`src/rtl/arb_mux_pkg.sv`:
```
// Shared constants for the arb_mux_nto1 N-to-1 arbitrated selector.
//   MODE_FIXED : lowest eligible channel index wins every time
//   MODE_RR    : round-robin, scanning upward from the channel after the
//                last one granted
package arb_mux_pkg;

    localparam int MODE_FIXED = 0;
    localparam int MODE_RR    = 1;

endpackage

```
`src/rtl/arb_mux_nto1_prio_pick.sv`:
```
// prio_pick: combinational rotating priority picker.
//   req     in   N      request vector
//   start   in   SEL_W  index scanned first; the scan wraps from N-1 to 0
//   gnt_idx out  SEL_W  first requesting index found (0 when none)
//   gnt_any out  1      at least one request is set
module prio_pick #(
    parameter  int N     = 4,
    localparam int SEL_W = $clog2(N)
) (
    input  logic [N-1:0]     req,
    input  logic [SEL_W-1:0] start,
    output logic [SEL_W-1:0] gnt_idx,
    output logic             gnt_any
);

    always_comb begin
        int unsigned v_idx;
        gnt_idx = '0;
        gnt_any = 1'b0;
        v_idx   = 0;
        for (int unsigned k = 0; k < N; k++) begin
            // start is always below N, so one subtraction performs the wrap
            v_idx = 32'(start) + k;
            if (v_idx >= N) v_idx = v_idx - N;
            if (!gnt_any && req[v_idx[SEL_W-1:0]]) begin
                gnt_any = 1'b1;
                gnt_idx = v_idx[SEL_W-1:0];
            end
        end
    end

endmodule

```
`src/rtl/arb_mux_nto1.sv`:
```
// arb_mux_nto1: N-to-1 data selector with per-channel valid/ready,
// internal arbitration (fixed priority or round-robin) and one registered
// output stage. force_en/force_sel limit eligibility to a single channel.
//   clk, rst_n          clock; synchronous active-low reset
//   din / din_valid     N channels, channel i at din[i*WIDTH +: WIDTH]
//   din_ready           one-hot (or zero) accept back to the channels
//   force_en/force_sel  only channel force_sel is eligible when force_en=1
//   dout/dout_valid     registered output word and its valid flag
//   dout_ready          consumer accepts dout this cycle
//   dout_src            channel index that produced dout
module arb_mux_nto1
    import arb_mux_pkg::*;
#(
    parameter  int WIDTH = 32,
    parameter  int N     = 4,
    parameter  int MODE  = MODE_RR,
    localparam int SEL_W = $clog2(N)
) (
    input  logic                 clk,
    input  logic                 rst_n,
    input  logic [N*WIDTH-1:0]   din,
    input  logic [N-1:0]         din_valid,
    output logic [N-1:0]         din_ready,
    input  logic                 force_en,
    input  logic [SEL_W-1:0]     force_sel,
    output logic [WIDTH-1:0]     dout,
    output logic                 dout_valid,
    input  logic                 dout_ready,
    output logic [SEL_W-1:0]     dout_src
);

    logic [N-1:0]     w_elig;
    logic [SEL_W-1:0] w_start;
    logic [SEL_W-1:0] w_gnt_idx;
    logic             w_gnt_any;
    logic             w_load;
    logic             w_xfer;
    logic [WIDTH-1:0] w_sel_data;

    logic [WIDTH-1:0] r_dout;
    logic             r_dout_valid;
    logic [SEL_W-1:0] r_dout_src;
    logic [SEL_W-1:0] r_rr_ptr;

    // A force_sel at or above N matches no channel, so nothing is eligible
    always_comb begin
        w_elig = '0;
        for (int unsigned i = 0; i < N; i++) begin
            w_elig[i] = din_valid[i] && (!force_en || (32'(force_sel) == i));
        end
    end

    assign w_start = (MODE == MODE_RR) ? r_rr_ptr : '0;

    prio_pick #(.N(N)) u_pick (
        .req     (w_elig),
        .start   (w_start),
        .gnt_idx (w_gnt_idx),
        .gnt_any (w_gnt_any)
    );

    // Output register can take a new word when empty or being drained
    assign w_load = !r_dout_valid || dout_ready;
    // Gated by rst_n so no handshake completes on a reset cycle
    assign w_xfer = rst_n && w_load && w_gnt_any;

    always_comb begin
        din_ready = '0;
        if (w_xfer) din_ready[w_gnt_idx] = 1'b1;
    end

    always_comb begin
        w_sel_data = '0;
        for (int unsigned i = 0; i < N; i++) begin
            if (32'(w_gnt_idx) == i) w_sel_data = din[i*WIDTH +: WIDTH];
        end
    end

    always_ff @(posedge clk) begin
        if (!rst_n) begin
            r_dout       <= '0;
            r_dout_valid <= 1'b0;
            r_dout_src   <= '0;
            r_rr_ptr     <= '0;
        end else if (w_load) begin
            if (w_xfer) begin
                r_dout       <= w_sel_data;
                r_dout_src   <= w_gnt_idx;
                r_dout_valid <= 1'b1;
                if (MODE == MODE_RR) begin
                    r_rr_ptr <= (w_gnt_idx == SEL_W'(N-1)) ? '0 : w_gnt_idx + 1'b1;
                end
            end else begin
                r_dout_valid <= 1'b0;
            end
        end
    end

    assign dout       = r_dout;
    assign dout_valid = r_dout_valid;
    assign dout_src   = r_dout_src;

endmodule

```
`config.mk`:
```
export PLATFORM = ihp-sg13g2
export DESIGN_NAME = arb_mux_nto1
export DESIGN_NICKNAME = d
export VERILOG_FILES = /design/src/rtl/arb_mux_pkg.sv /design/src/rtl/arb_mux_nto1_prio_pick.sv /design/src/rtl/arb_mux_nto1.sv
export SDC_FILE = /design/constraint.sdc
export NUM_CORES = 1
export LEC_CHECK = 0
export ABC_AREA = 1
export ABC_CLOCK_PERIOD_IN_PS = 2800
export BUFFER_PORTS_ARGS = -buffer_cell sg13g2_buf_2
export CAP_MARGIN = 10
export CORE_MARGIN = 24
export CORE_UTILIZATION = 31
export CTS_CLUSTER_DIAMETER = 120
export DETAILED_ROUTE_END_ITERATION = 16
export PLACE_DENSITY = 0.65
export SETUP_SLACK_MARGIN = 0.4
export SKIP_CTS_REPAIR_TIMING = 1
export SLEW_MARGIN = 20
export SYNTH_ARGS = -nofsm -noshare
export SYNTH_HDL_FRONTEND = slang
export SYNTH_HIERARCHICAL = 1
export SYNTH_SLANG_ARGS = --single-unit
```
`constraint.sdc`:
```
create_clock -name clk -period 2.8 [get_ports clk]
set_clock_uncertainty 0.2 [all_clocks]
set_input_delay 0.28 -clock clk [delete_from_list [all_inputs] [get_ports clk]]
set_output_delay 0.28 -clock clk [all_outputs]
set_load 0.01 [all_outputs]
```
# Yosys cells after proc, flatten, opt, wreduce, memory -nomap -nowiden
# Index checks and enable logic that the tools add are counted.
dict set report classes {
  order_cmp 10
  bitwise 0
  reduce_logical 23
  div 0
  n_mul 0
  shift 0
  mux 29
  addsub 8
  n_eq_ne 6
}
# operator n
set op_table {}
lappend op_table {{two-way mux 32 bit} 4}
lappend op_table {{two-way mux 2 bit} 9}
lappend op_table {{less-than comparator 2 x 3 -> 1 bit, second input constant} 5}
lappend op_table {{logical AND 1 bit} 10}
lappend op_table {{two-way mux 1 bit} 10}
lappend op_table {{greater-or-equal comparator 3 bit, second input constant} 3}
lappend op_table {{binary-select mux 1 bit (select 2 bit)} 4}
lappend op_table {{== test 2 bit, second input constant} 4}
lappend op_table {{subtractor 2 x 1 -> 2 bit, second input constant} 4}
lappend op_table {{adder 2 x 2 -> 3 bit, second input constant} 2}
lappend op_table {{zero test 1 bit} 5}
lappend op_table {{logical OR 1 bit} 5}
lappend op_table {{== test 2 x 1 -> 1 bit, second input constant} 2}
lappend op_table {{zero test 2 bit} 2}
lappend op_table {{two-way mux 4 bit} 1}
lappend op_table {{adder 2 x 1 -> 3 bit, second input constant} 1}
lappend op_table {{greater-or-equal comparator 2 x 3 -> 1 bit, second input constant} 1}
lappend op_table {{adder 2 x 1 -> 2 bit, second input constant} 1}
lappend op_table {{demux 1 bit (select 2 bit)} 1}
lappend op_table {{greater-or-equal comparator 2 x 1 -> 1 bit, second input constant} 1}
lappend op_table {{AND reduction 2 bit} 1}
dict set report totals {
  ram_bits 0
  input_bits 138
  word_cells 80
  reg_bits 37
  memories 0
  mem_bits_ro 0
  latch_bits 0
}

# Depth between registers and ports, before layout
# Gate-level depths: netlist (run 1).
dict set report depth {
  depth_word 20
  depth_mapped 18
}

# Hierarchy
# Netlist (run 1), hierarchy kept.
# module area_per_inst_um2 n_inst cells_each seq_area_each_um2
set modules_own_cells {}
lappend modules_own_cells {arb_mux_nto1 5245.4 1 429 1812.6}
lappend modules_own_cells {prio_pick 495.3 1 51 0.0}

# Least setup slack after synthesis (run 1)
# No wires, ideal clock.
dict set report synth_timing {
  path_kind {input -> output}
  startpoint {input force_sel[1]}
  endpoint {output din_ready[1]}
  path_slack_ns 0.961
  path_stages 11
  t_arrival_ns 1.359
  cell_sequence {inv_1 -> a21oi_1 -> nor2b_1 -> nand2_2 -> nand2_2 -> nand2b_1 -> a22oi_1 -> nand3_1 -> buf_2 -> nor2_2 -> nor2b_1}
}
dict set report synth_via {
  elab_chain_cells 20
  word_cells_on_any_way 41
}
# item line_no
set synth_lines {}
lappend synth_lines {{start, declared} arb_mux_nto1.sv:25} ;# input logic [SEL_W-1:0] force_sel,
lappend synth_lines {{zero test 2 bit *} arb_mux_nto1.sv:49} ;# w_elig[i] = din_valid[i] && (!force_en || (32'(force_sel) == i));
lappend synth_lines {{logical OR 1 bit *} arb_mux_nto1.sv:49}
lappend synth_lines {{logical AND 1 bit *} arb_mux_nto1.sv:49}
lappend synth_lines {{net w_elig[0]} arb_mux_nto1.sv:32} ;# logic [N-1:0] w_elig;
lappend synth_lines {{binary-select mux 1 bit (select 2 bit)} arb_mux_nto1_prio_pick.sv:25} ;# if (!gnt_any && req[v_idx[SEL_W-1:0]]) begin
lappend synth_lines {{two-way mux 1 bit (implied by the code)} arb_mux_nto1_prio_pick.sv:25}
lappend synth_lines {{two-way mux 1 bit} arb_mux_nto1_prio_pick.sv:25}
lappend synth_lines {{zero test 1 bit} arb_mux_nto1_prio_pick.sv:25}
lappend synth_lines {{[... 6 more ...]} -}
lappend synth_lines {{logical AND 1 bit} arb_mux_nto1_prio_pick.sv:25}
lappend synth_lines {{two-way mux 2 bit *} arb_mux_nto1_prio_pick.sv:25}
lappend synth_lines {{net w_gnt_idx[1]} arb_mux_nto1.sv:34} ;# logic [SEL_W-1:0] w_gnt_idx;
lappend synth_lines {{less-than comparator 2 x 3 -> 1 bit (implied by the code) / greater-or-equal comparator 2 x 1 -> 1 bit (equally long branches)} arb_mux_nto1.sv:69} ;# if (w_xfer) din_ready[w_gnt_idx] = 1'b1;
lappend synth_lines {{logical AND 1 bit (implied by the code)} arb_mux_nto1.sv:69}
lappend synth_lines {{two-way mux 1 bit (implied by the code)} arb_mux_nto1.sv:69}
lappend synth_lines {{demux 1 bit (select 2 bit) *} arb_mux_nto1.sv:69}
lappend synth_lines {{two-way mux 4 bit *} arb_mux_nto1.sv:69}
lappend synth_lines {{end, declared} arb_mux_nto1.sv:23} ;# output logic [N-1:0] din_ready,
# Mark *: on every way through the listed nets, which the timed path passes. The rest lies on a longest branch. The select of a mux whose other input is x is not followed.

# Worst setup path after layout (run 1)
dict set report layout_timing {
  startpoint {register r_rr_ptr[0]}
  endpoint {output din_ready[0]}
}
dict set report layout_via {
  elab_chain_cells 19
  word_cells_on_any_way 44
}
# item line_no
set layout_lines {}
lappend layout_lines {{start, declared} arb_mux_nto1.sv:43} ;# logic [SEL_W-1:0] r_rr_ptr;
lappend layout_lines {{start signal, assigned} arb_mux_nto1.sv:91} ;# r_rr_ptr <= (w_gnt_idx == SEL_W'(N-1)) ? '0 : w_gnt_idx + 1'b1;
lappend layout_lines {{branches (longest 13 deep; another with adder 2 x 1 -> 3 bit)} -}
lappend layout_lines {{two-way mux 2 bit *} arb_mux_nto1_prio_pick.sv:25}
lappend layout_lines {{net w_gnt_idx[0]} arb_mux_nto1.sv:34}
lappend layout_lines {{less-than comparator 2 x 3 -> 1 bit (implied by the code) / greater-or-equal comparator 2 x 1 -> 1 bit (equally long branches)} arb_mux_nto1.sv:69}
lappend layout_lines {{logical AND 1 bit (implied by the code)} arb_mux_nto1.sv:69}
lappend layout_lines {{two-way mux 1 bit (implied by the code)} arb_mux_nto1.sv:69}
lappend layout_lines {{demux 1 bit (select 2 bit) *} arb_mux_nto1.sv:69}
lappend layout_lines {{two-way mux 4 bit *} arb_mux_nto1.sv:69}
# Mark *: on every way through the listed nets, which the timed path passes. The select of a mux whose other input is x is not followed.

==> results of run 1 <==
[layout make-up]
| cell class | count | share of cell area |
|---|---|---|
| clock buffer | 9 | 0.01694 |
| clock inverter | 3 | 0.002118 |
| inverter | 45 | 0.03388 |
| multi-input combinational | 364 | 0.4176 |
| sequential | 37 | 0.2351 |
| tie | 37 | 0.03482 |
| timing repair buffer | 230 | 0.2595 |
[worst max-delay path: cells and delay by family, from the launching register on]
kind	cells	cell delay (ps)
buf+inv	5	600
simple gates	8	510
flops	1	240
compound gates	1	150
[sequential cells by signal, indices dropped and copies added (netlist names)]
register / cells
dout: 32
dout_src: 2
dout_valid: 1
r_rr_ptr: 2
[layer usage]
layer   wire (microns)  up-vias  track usage
Metal4             376        0            0
Metal1               -     2024            -
Metal5               0        -            0
Metal2           10320     1662       0.1858
Metal3            8051       64       0.1122
[power groups by stage]
stage,Combinational (mW),Sequential (mW),Clock (mW)
floorplan,1.44,1.01,0
global placement,1.89,0.987,0
detailed placement,1.94,0.991,0
CTS,1.94,0.983,0.266
global route,2.19,0.995,0.292
finish,1.94,0.982,0.256
[kinds of logic (layout without fill, tap and decap cells)]
family                    Yosys count  count (layout)  synth area share
DFF                                37              37            0.3157
buffers and inverters              78             287            0.1220
other                               1              37          0.001264
and+or+nand+nor                   317             317            0.4836
AOI/OAI and AO/OA                  45              45           0.07237
xor gates and xnor gates            2               2          0.005057
[synth_stat cells, drive strengths merged, types with 2 or more instances]
cell	instances	area, sq um
inv	45	261.3
dfrbpq	37	1813
nor2	13	119.8
nor2b	38	344.7
nand2	143	1078
nand3	88	798.3
nor3	32	406.4
buf	33	439.1
o21ai	2	18.14
nand2b	2	18.14
a21oi	42	386.5
[worst paths after layout]
| path | endpoint | cells after the start | slack [ps] | startpoint |
|---|---|---|---|---|
| worst min register to register | dout_src[1] | 2 | 110 | dout_src[1] |
| worst max-delay path | din_ready[0] | 14 | 590 | r_rr_ptr[0] |
| worst min-delay path | dout_src[0] | 3 | 20 | rst_n |
| worst max register to register | dout[0] | 16 | 630 | r_rr_ptr[0] |
==> metrics.sh, run 1 <==
SETUP_VIOL=0
POWER.SHARE.CLOCK=0.080
STD_CELL_ROWS=35
SEQ_AREA_FRAC_SYNTH=0.3157
POWER.TOTAL_mW=3.182
INITIAL_CORE_UTIL=0.3194
PATH_COMMON_CELL='sg13g2_nand2_2'
DETAIL_ROUTE.VIAS_PER_CELL=5.172
SYNTH-MAIN-FF-CELL='sg13g2_dfrbpq_1'
FINAL_TOTAL_NEGATIVE_SETUP_SLACK_PS=0
CTS_TREE='done'
MULTI_INPUT_AREA_SQ_MM=0.003221
YS_WARN_COUNT=4
SYNTH_CELL_TYPE_COUNT=25
GRT_USE_TOTAL=0.07245
DETAILEDROUTE.FIRSTPASSITERATIONCOUNT=4
DIE_AREA_SQ_MM=0.03389
CTS_BUFFER_DEPTH=2
WORSTPATHREQUIRED_PS=2320
ROUTED_WIRELENGTH_MICRONS=18750
DP.FINAL_HPWL_MICRONS=16300
MEAN_CELL_AREA_OF_THE_MAPPED_NETLIST_SQ_UM=11.96
CTS_INSERTED_BUFFERS=9
START_KIND='flop'
MOSTFREQUENTLAYOUTCELLS='sg13g2_buf_2 (179), sg13g2_nand2_1 (132), sg13g2_nand3_1 (88)'
POST_SYNTH_INSTANCE_AREA_SQ_MM=0.005741
DRV_FANOUT=0
NUM_IO_PINS=177
CRITICAL_PATH.SLOWEST_CELL='sg13g2_dfrbpq_1'
DESIGN.CORE.AREA_SQ_MM=0.01797
FIRST_GLOBAL_VIAS=3930
CLK_LATENCY_PS=230
MOST_COMMON_LIBRARY_CELL_IN_THE_LAYOUT_IGNORING_FILL_AND_TAPS='sg13g2_buf_2'
POSTSYNTHREGISTERBITS=37
WORST_HOLD_MARGIN_PS=24.53
PERIOD_NEEDED_PS=2207
FINALWORSTSETUPSLACK_PS=593.5
FINALHOLDVIOLATIONS=0
POWER.COMBINATIONAL.FRACTION=0.611
FRACTION_OF_LAYOUT_CELLS_WITH_A_SIZE_SUFFIX_ABOVE_1=0.3131
FINAL_CELLS=725
NETS=862
POWER.SWITCHING_mW=1.428
CP-END-KIND='output port'
SWITCHING_SHARE=0.4489
NWELLTAPS=0
VIA_COUNT=3750
CTS.CLK_SLEW.WORST_PATHS_PS=50
SLEW_HEADROOM=0.9073
RSZ0062_AT_GRT='yes'
CTS-ROOT-BUF='sg13g2_buf_4'
GLOBALROUTE.TOTALOVERFLOW=0
CRITICAL-PATH-MAX-STAGE-DELAY_PS=240
REMAINING_DRC_ERRORS=0
PORT_BUFFERS=176
MIN_PATH_TYPE='primary input to flop'
P_R_AREA_GROWTH_VS_SYN_PCT=34.32
ANTENNA_VIOLATIONS_BEFORE_REPAIR=0
DIE_X_MICRONS=184.1
POWER.SEQUENTIAL.FRACTION=0.308
POWER.DENSITY_CELL_AREA_mW_PER_MM2=412.6
FINAL_DESIGN_AREA_NO_FILL_SQ_MM=0.007711
STATUS='finished clean'
FMAX_MHz=453.2
WIRE_LENGTH_OF_THE_FIRST_GLOBAL_ROUTING_PASS_MICRONS=27430
GLOBALPLACE.CONGESTION=0.5952
CLOCK_SINKS=37
CELL_INTERNAL_PWR_mW=1.753
PIN_COUNT_OF_THE_BIGGEST_NET_ENTERING_GLOBAL_ROUTING=9
PEAKVDDDROP_mV=6.655
TIMING_WORST_SLEW_PIN_VALUE_PS=232.5
CP_MAX_FO=8
FINALCOREUTILIZATION=0.4291
LAYOUT.FILLER_CELLS=1196
ANTENNA-DIODE-COUNT=0
DRV_SLEW=0
CP_DATA_ARRIVAL_TIME_PS=1730
MEAN_ROUTED_WIRELENGTH_PER_CELL_MICRONS=25.86
INITIAL_DRC_COUNT=197
TIMING.FINAL.CRIT_SHARE=0.7880
DRV_CAP=0
P_LEAK_nW=667.7
CRITICAL_PATH_CELL_SEQUENCE='buf_2 -> inv_8 -> nand2_2 -> nand2_2 -> nor2_2 -> nand2_2 -> nand2_2 -> nand2_2 -> a21oi_2 -> inv_2 -> buf_2 -> nand2_1 -> nor2_1 -> buf_2'
ANTENNA_LEFT=0
DP_CELLS=711
DETAILED_PLACE.AREA_SQ_MM=0.007539
SYN-INSTANCE-COUNT=480
DPL_WORST_SLACK_PS=438.1
DIE_Y_MICRONS=184.1
CTS_MAX_LEVEL=3
FINAL-SEQ-AREA_SQ_MM=0.001813
CRIT_TYPE='flop to output port'
Power figures use the tool's default switching activity.
==> inputs of run 2 (changes only) <==
--- a/config.mk
+++ b/config.mk
@@ -6,7 +6,7 @@
 export NUM_CORES = 1
 export LEC_CHECK = 0
 export ABC_AREA = 1
-export ABC_CLOCK_PERIOD_IN_PS = 2800
+export ABC_CLOCK_PERIOD_IN_PS = 2300
 export BUFFER_PORTS_ARGS = -buffer_cell sg13g2_buf_2
 export CAP_MARGIN = 10
 export CORE_MARGIN = 24
==> constraint.sdc (replaced) <==
create_clock -name clk -period 2.3 [get_ports clk]
set_clock_uncertainty 0.2 [all_clocks]
set_input_delay 0.23 -clock clk [delete_from_list [all_inputs] [get_ports clk]]
set_output_delay 0.23 -clock clk [all_outputs]
set_load 0.01 [all_outputs]
==> run 2 against run 1 <==
Against the previous run: cell count rose by 2.2%; critical endpoint is now din_ready[3]; highest routed layer unchanged; sequential power rose by 21%; worst hold slack improved by 30 ps; largest power group unchanged; power rose by 35%.
==> metrics.sh, run 2 (synthesis results as in run 1) <==
INITIAL_DRC_COUNT=210
TIMING_WORST_SLEW_PIN_VALUE_PS=176.1
ROUTED_WIRELENGTH_MICRONS=18530
RSZ0062_AT_GRT='yes'
DETAILED_PLACE.AREA_SQ_MM=0.007582
POWER.DENSITY_CELL_AREA_mW_PER_MM2=529.4
PORT_BUFFERS=176
TIMING.HOLD.WORST.START='dout_ready'
CRIT_TYPE='flop to output port'
CTS_TREE='done'
P_R_AREA_GROWTH_VS_SYN_PCT=40.99
REMAINING_DRC_ERRORS=0
START_KIND='flop'
WIRE_LENGTH_OF_THE_FIRST_GLOBAL_ROUTING_PASS_MICRONS=26450
GRT_USE_TOTAL=0.07015
CRITICAL_PATH_CELL_SEQUENCE='buf_8 -> inv_8 -> nand2_2 -> nand2_2 -> nor2_2 -> nand2_2 -> nand2_2 -> nand2_2 -> a21oi_2 -> inv_2 -> buf_2 -> nor2_2 -> buf_2'
CTS-ROOT-BUF='sg13g2_buf_4'
NETS=878
CP_DATA_ARRIVAL_TIME_PS=1420
PEAKVDDDROP_mV=9.100
DETAIL_ROUTE.VIAS_PER_CELL=5.035
GRT_USE_METAL3=0.1121
PIN_COUNT_OF_THE_BIGGEST_NET_ENTERING_GLOBAL_ROUTING=9
FMAX_MHz=540.6
DESIGN.CORE.AREA_SQ_MM=0.01797
GLOBALROUTE.TOTALOVERFLOW=0
FINALHOLDVIOLATIONS=0
STD_CELL_ROWS=35
DETAILEDROUTE.FIRSTPASSITERATIONCOUNT=4
DIE_X_MICRONS=184.1
FINALWORSTSETUPSLACK_PS=450.3
ANTENNA_VIOLATIONS_BEFORE_REPAIR=0
DIE_Y_MICRONS=184.1
FINAL_DESIGN_AREA_NO_FILL_SQ_MM=0.008094
LARGEST_REG_FLOPS=32
DRV_CAP=0
CLK_LATENCY_PS=230
CP-END-KIND='output port'
CLOCK_SINKS=37
STATUS='finished clean'
HOLD_DEPTH=4
RRSETUPSLACK_PS=490
P_LEAK_nW=648.6
FRACTION_OF_LAYOUT_CELLS_WITH_A_SIZE_SUFFIX_ABOVE_1=0.3738
WORST_HOLD_PATH.ENDPOINT='dout_valid'
DRV_SLEW=0
CTS_MAX_LEVEL=3
DRV_FANOUT=0
CP_MAX_FO=8
WORSTPATHREQUIRED_PS=1870
NUM_IO_PINS=177
WORST_R2R_PATH_DEPTH=16
MOSTFREQUENTLAYOUTCELLS='sg13g2_buf_2 (203), sg13g2_nand2_1 (127), sg13g2_nand3_1 (88)'
DP.FINAL_HPWL_MICRONS=15550
MOST_COMMON_LIBRARY_CELL_IN_THE_LAYOUT_IGNORING_FILL_AND_TAPS='sg13g2_buf_2'
ANTENNA-DIODE-COUNT=0
CRITICAL-PATH-MAX-STAGE-DELAY_PS=210
DPL_WORST_SLACK_PS=114.1
GLOBAL_ROUTE_METAL4_USAGE=0
GLOBALPLACE.CONGESTION=0.5911
DIE_AREA_SQ_MM=0.03389
GRT.METAL2_USAGE=0.1754
FINAL_TOTAL_NEGATIVE_SETUP_SLACK_PS=0
FINALCOREUTILIZATION=0.4504
SLEW_HEADROOM=0.9298
GLOBALROUTE.BUSIESTLAYER='Metal2'
VIA_COUNT=3731
MIN_PATH_TYPE='primary input to flop'
LAYOUT.FILLER_CELLS=1197
CRIT-REG2REG-LAUNCH='r_rr_ptr[0]'
ANTENNA_LEFT=0
SETUP_VIOL=0
DR_WL_METAL3_MICRONS=8050
INITIAL_CORE_UTIL=0.3194
NWELLTAPS=0
PERIOD_NEEDED_PS=1850
CTS_INSERTED_BUFFERS=9
TIMING.FINAL.CRIT_SHARE=0.8042
WIRE_LENGTH_ON_METAL2_MICRONS=10070
FIRST_GLOBAL_VIAS=3826
WORSTREG2REGEND='dout[13]'
CTS_BUFFER_DEPTH=2
PATH_COMMON_CELL='sg13g2_nand2_2'
CRITICAL_PATH.SLOWEST_CELL='sg13g2_dfrbpq_2'
CTS.CLK_SLEW.WORST_PATHS_PS=50
MEAN_ROUTED_WIRELENGTH_PER_CELL_MICRONS=25.00
METAL4ROUTEDLENGTH_MICRONS=401
-- run 2: critical path, delay by kind of cell, from the launching register on --
family | cells | cell delay [ps]
compound gates | 1 | 80
simple gates | 7 | 440
buf+inv | 5 | 440
flops | 1 | 210
-- run 2: area by class of cell --
type | instances | area [sq um] | area share
tie cells | 37 | 268.5 | 0.03318
clock inverters | 3 | 16.33 | 0.002017
multi-input cells | 364 | 3279 | 0.4051
repair buffers | 246 | 2319 | 0.2865
flip-flops and latches | 37 | 1816 | 0.2244
inverters | 45 | 264.9 | 0.03273
clock buffers | 9 | 130.6 | 0.01614
-- run 2: power breakdown --
part	internal [mW]	total (mW)	switching, mW
logic	1.17	2.78	1.61
registers	1.13	1.19	0.0661
clock network	0.148	0.312	0.164
total	2.45	4.29	1.84
-- run 2: worst max path at each step --
stage,slack (ps),from,cells past startpoint,endpoint
finish,450,r_rr_ptr[0],13,din_ready[3]
global route,320,r_rr_ptr[0],13,din_ready[3]
CTS,-1,r_rr_ptr[0],12,din_ready[2]
detailed placement,110,force_sel[1],19,dout[29]
global placement,210,force_sel[1],19,dout[0]
floorplan,560,force_sel[1],11,din_ready[1]
-- run 2: metal layers --
metal	vias to the layer above	part of all wire
Metal3	50	0.43
Metal4	0	0.022
Metal1	2059	-
Metal5	-	0
Metal2	1622	0.54
-- run 2: through the flow --
stage          cells  hold slack, ps  power, mW
2_1_floorplan    516           107.3      2.976
3_3_place_gp     715           95.44      3.542
3_5_place_dp     715           96.62      3.608
4_1_cts          727          -39.11      3.935
5_1_grt          741           44.98      4.658
6_report         741           54.62      4.285
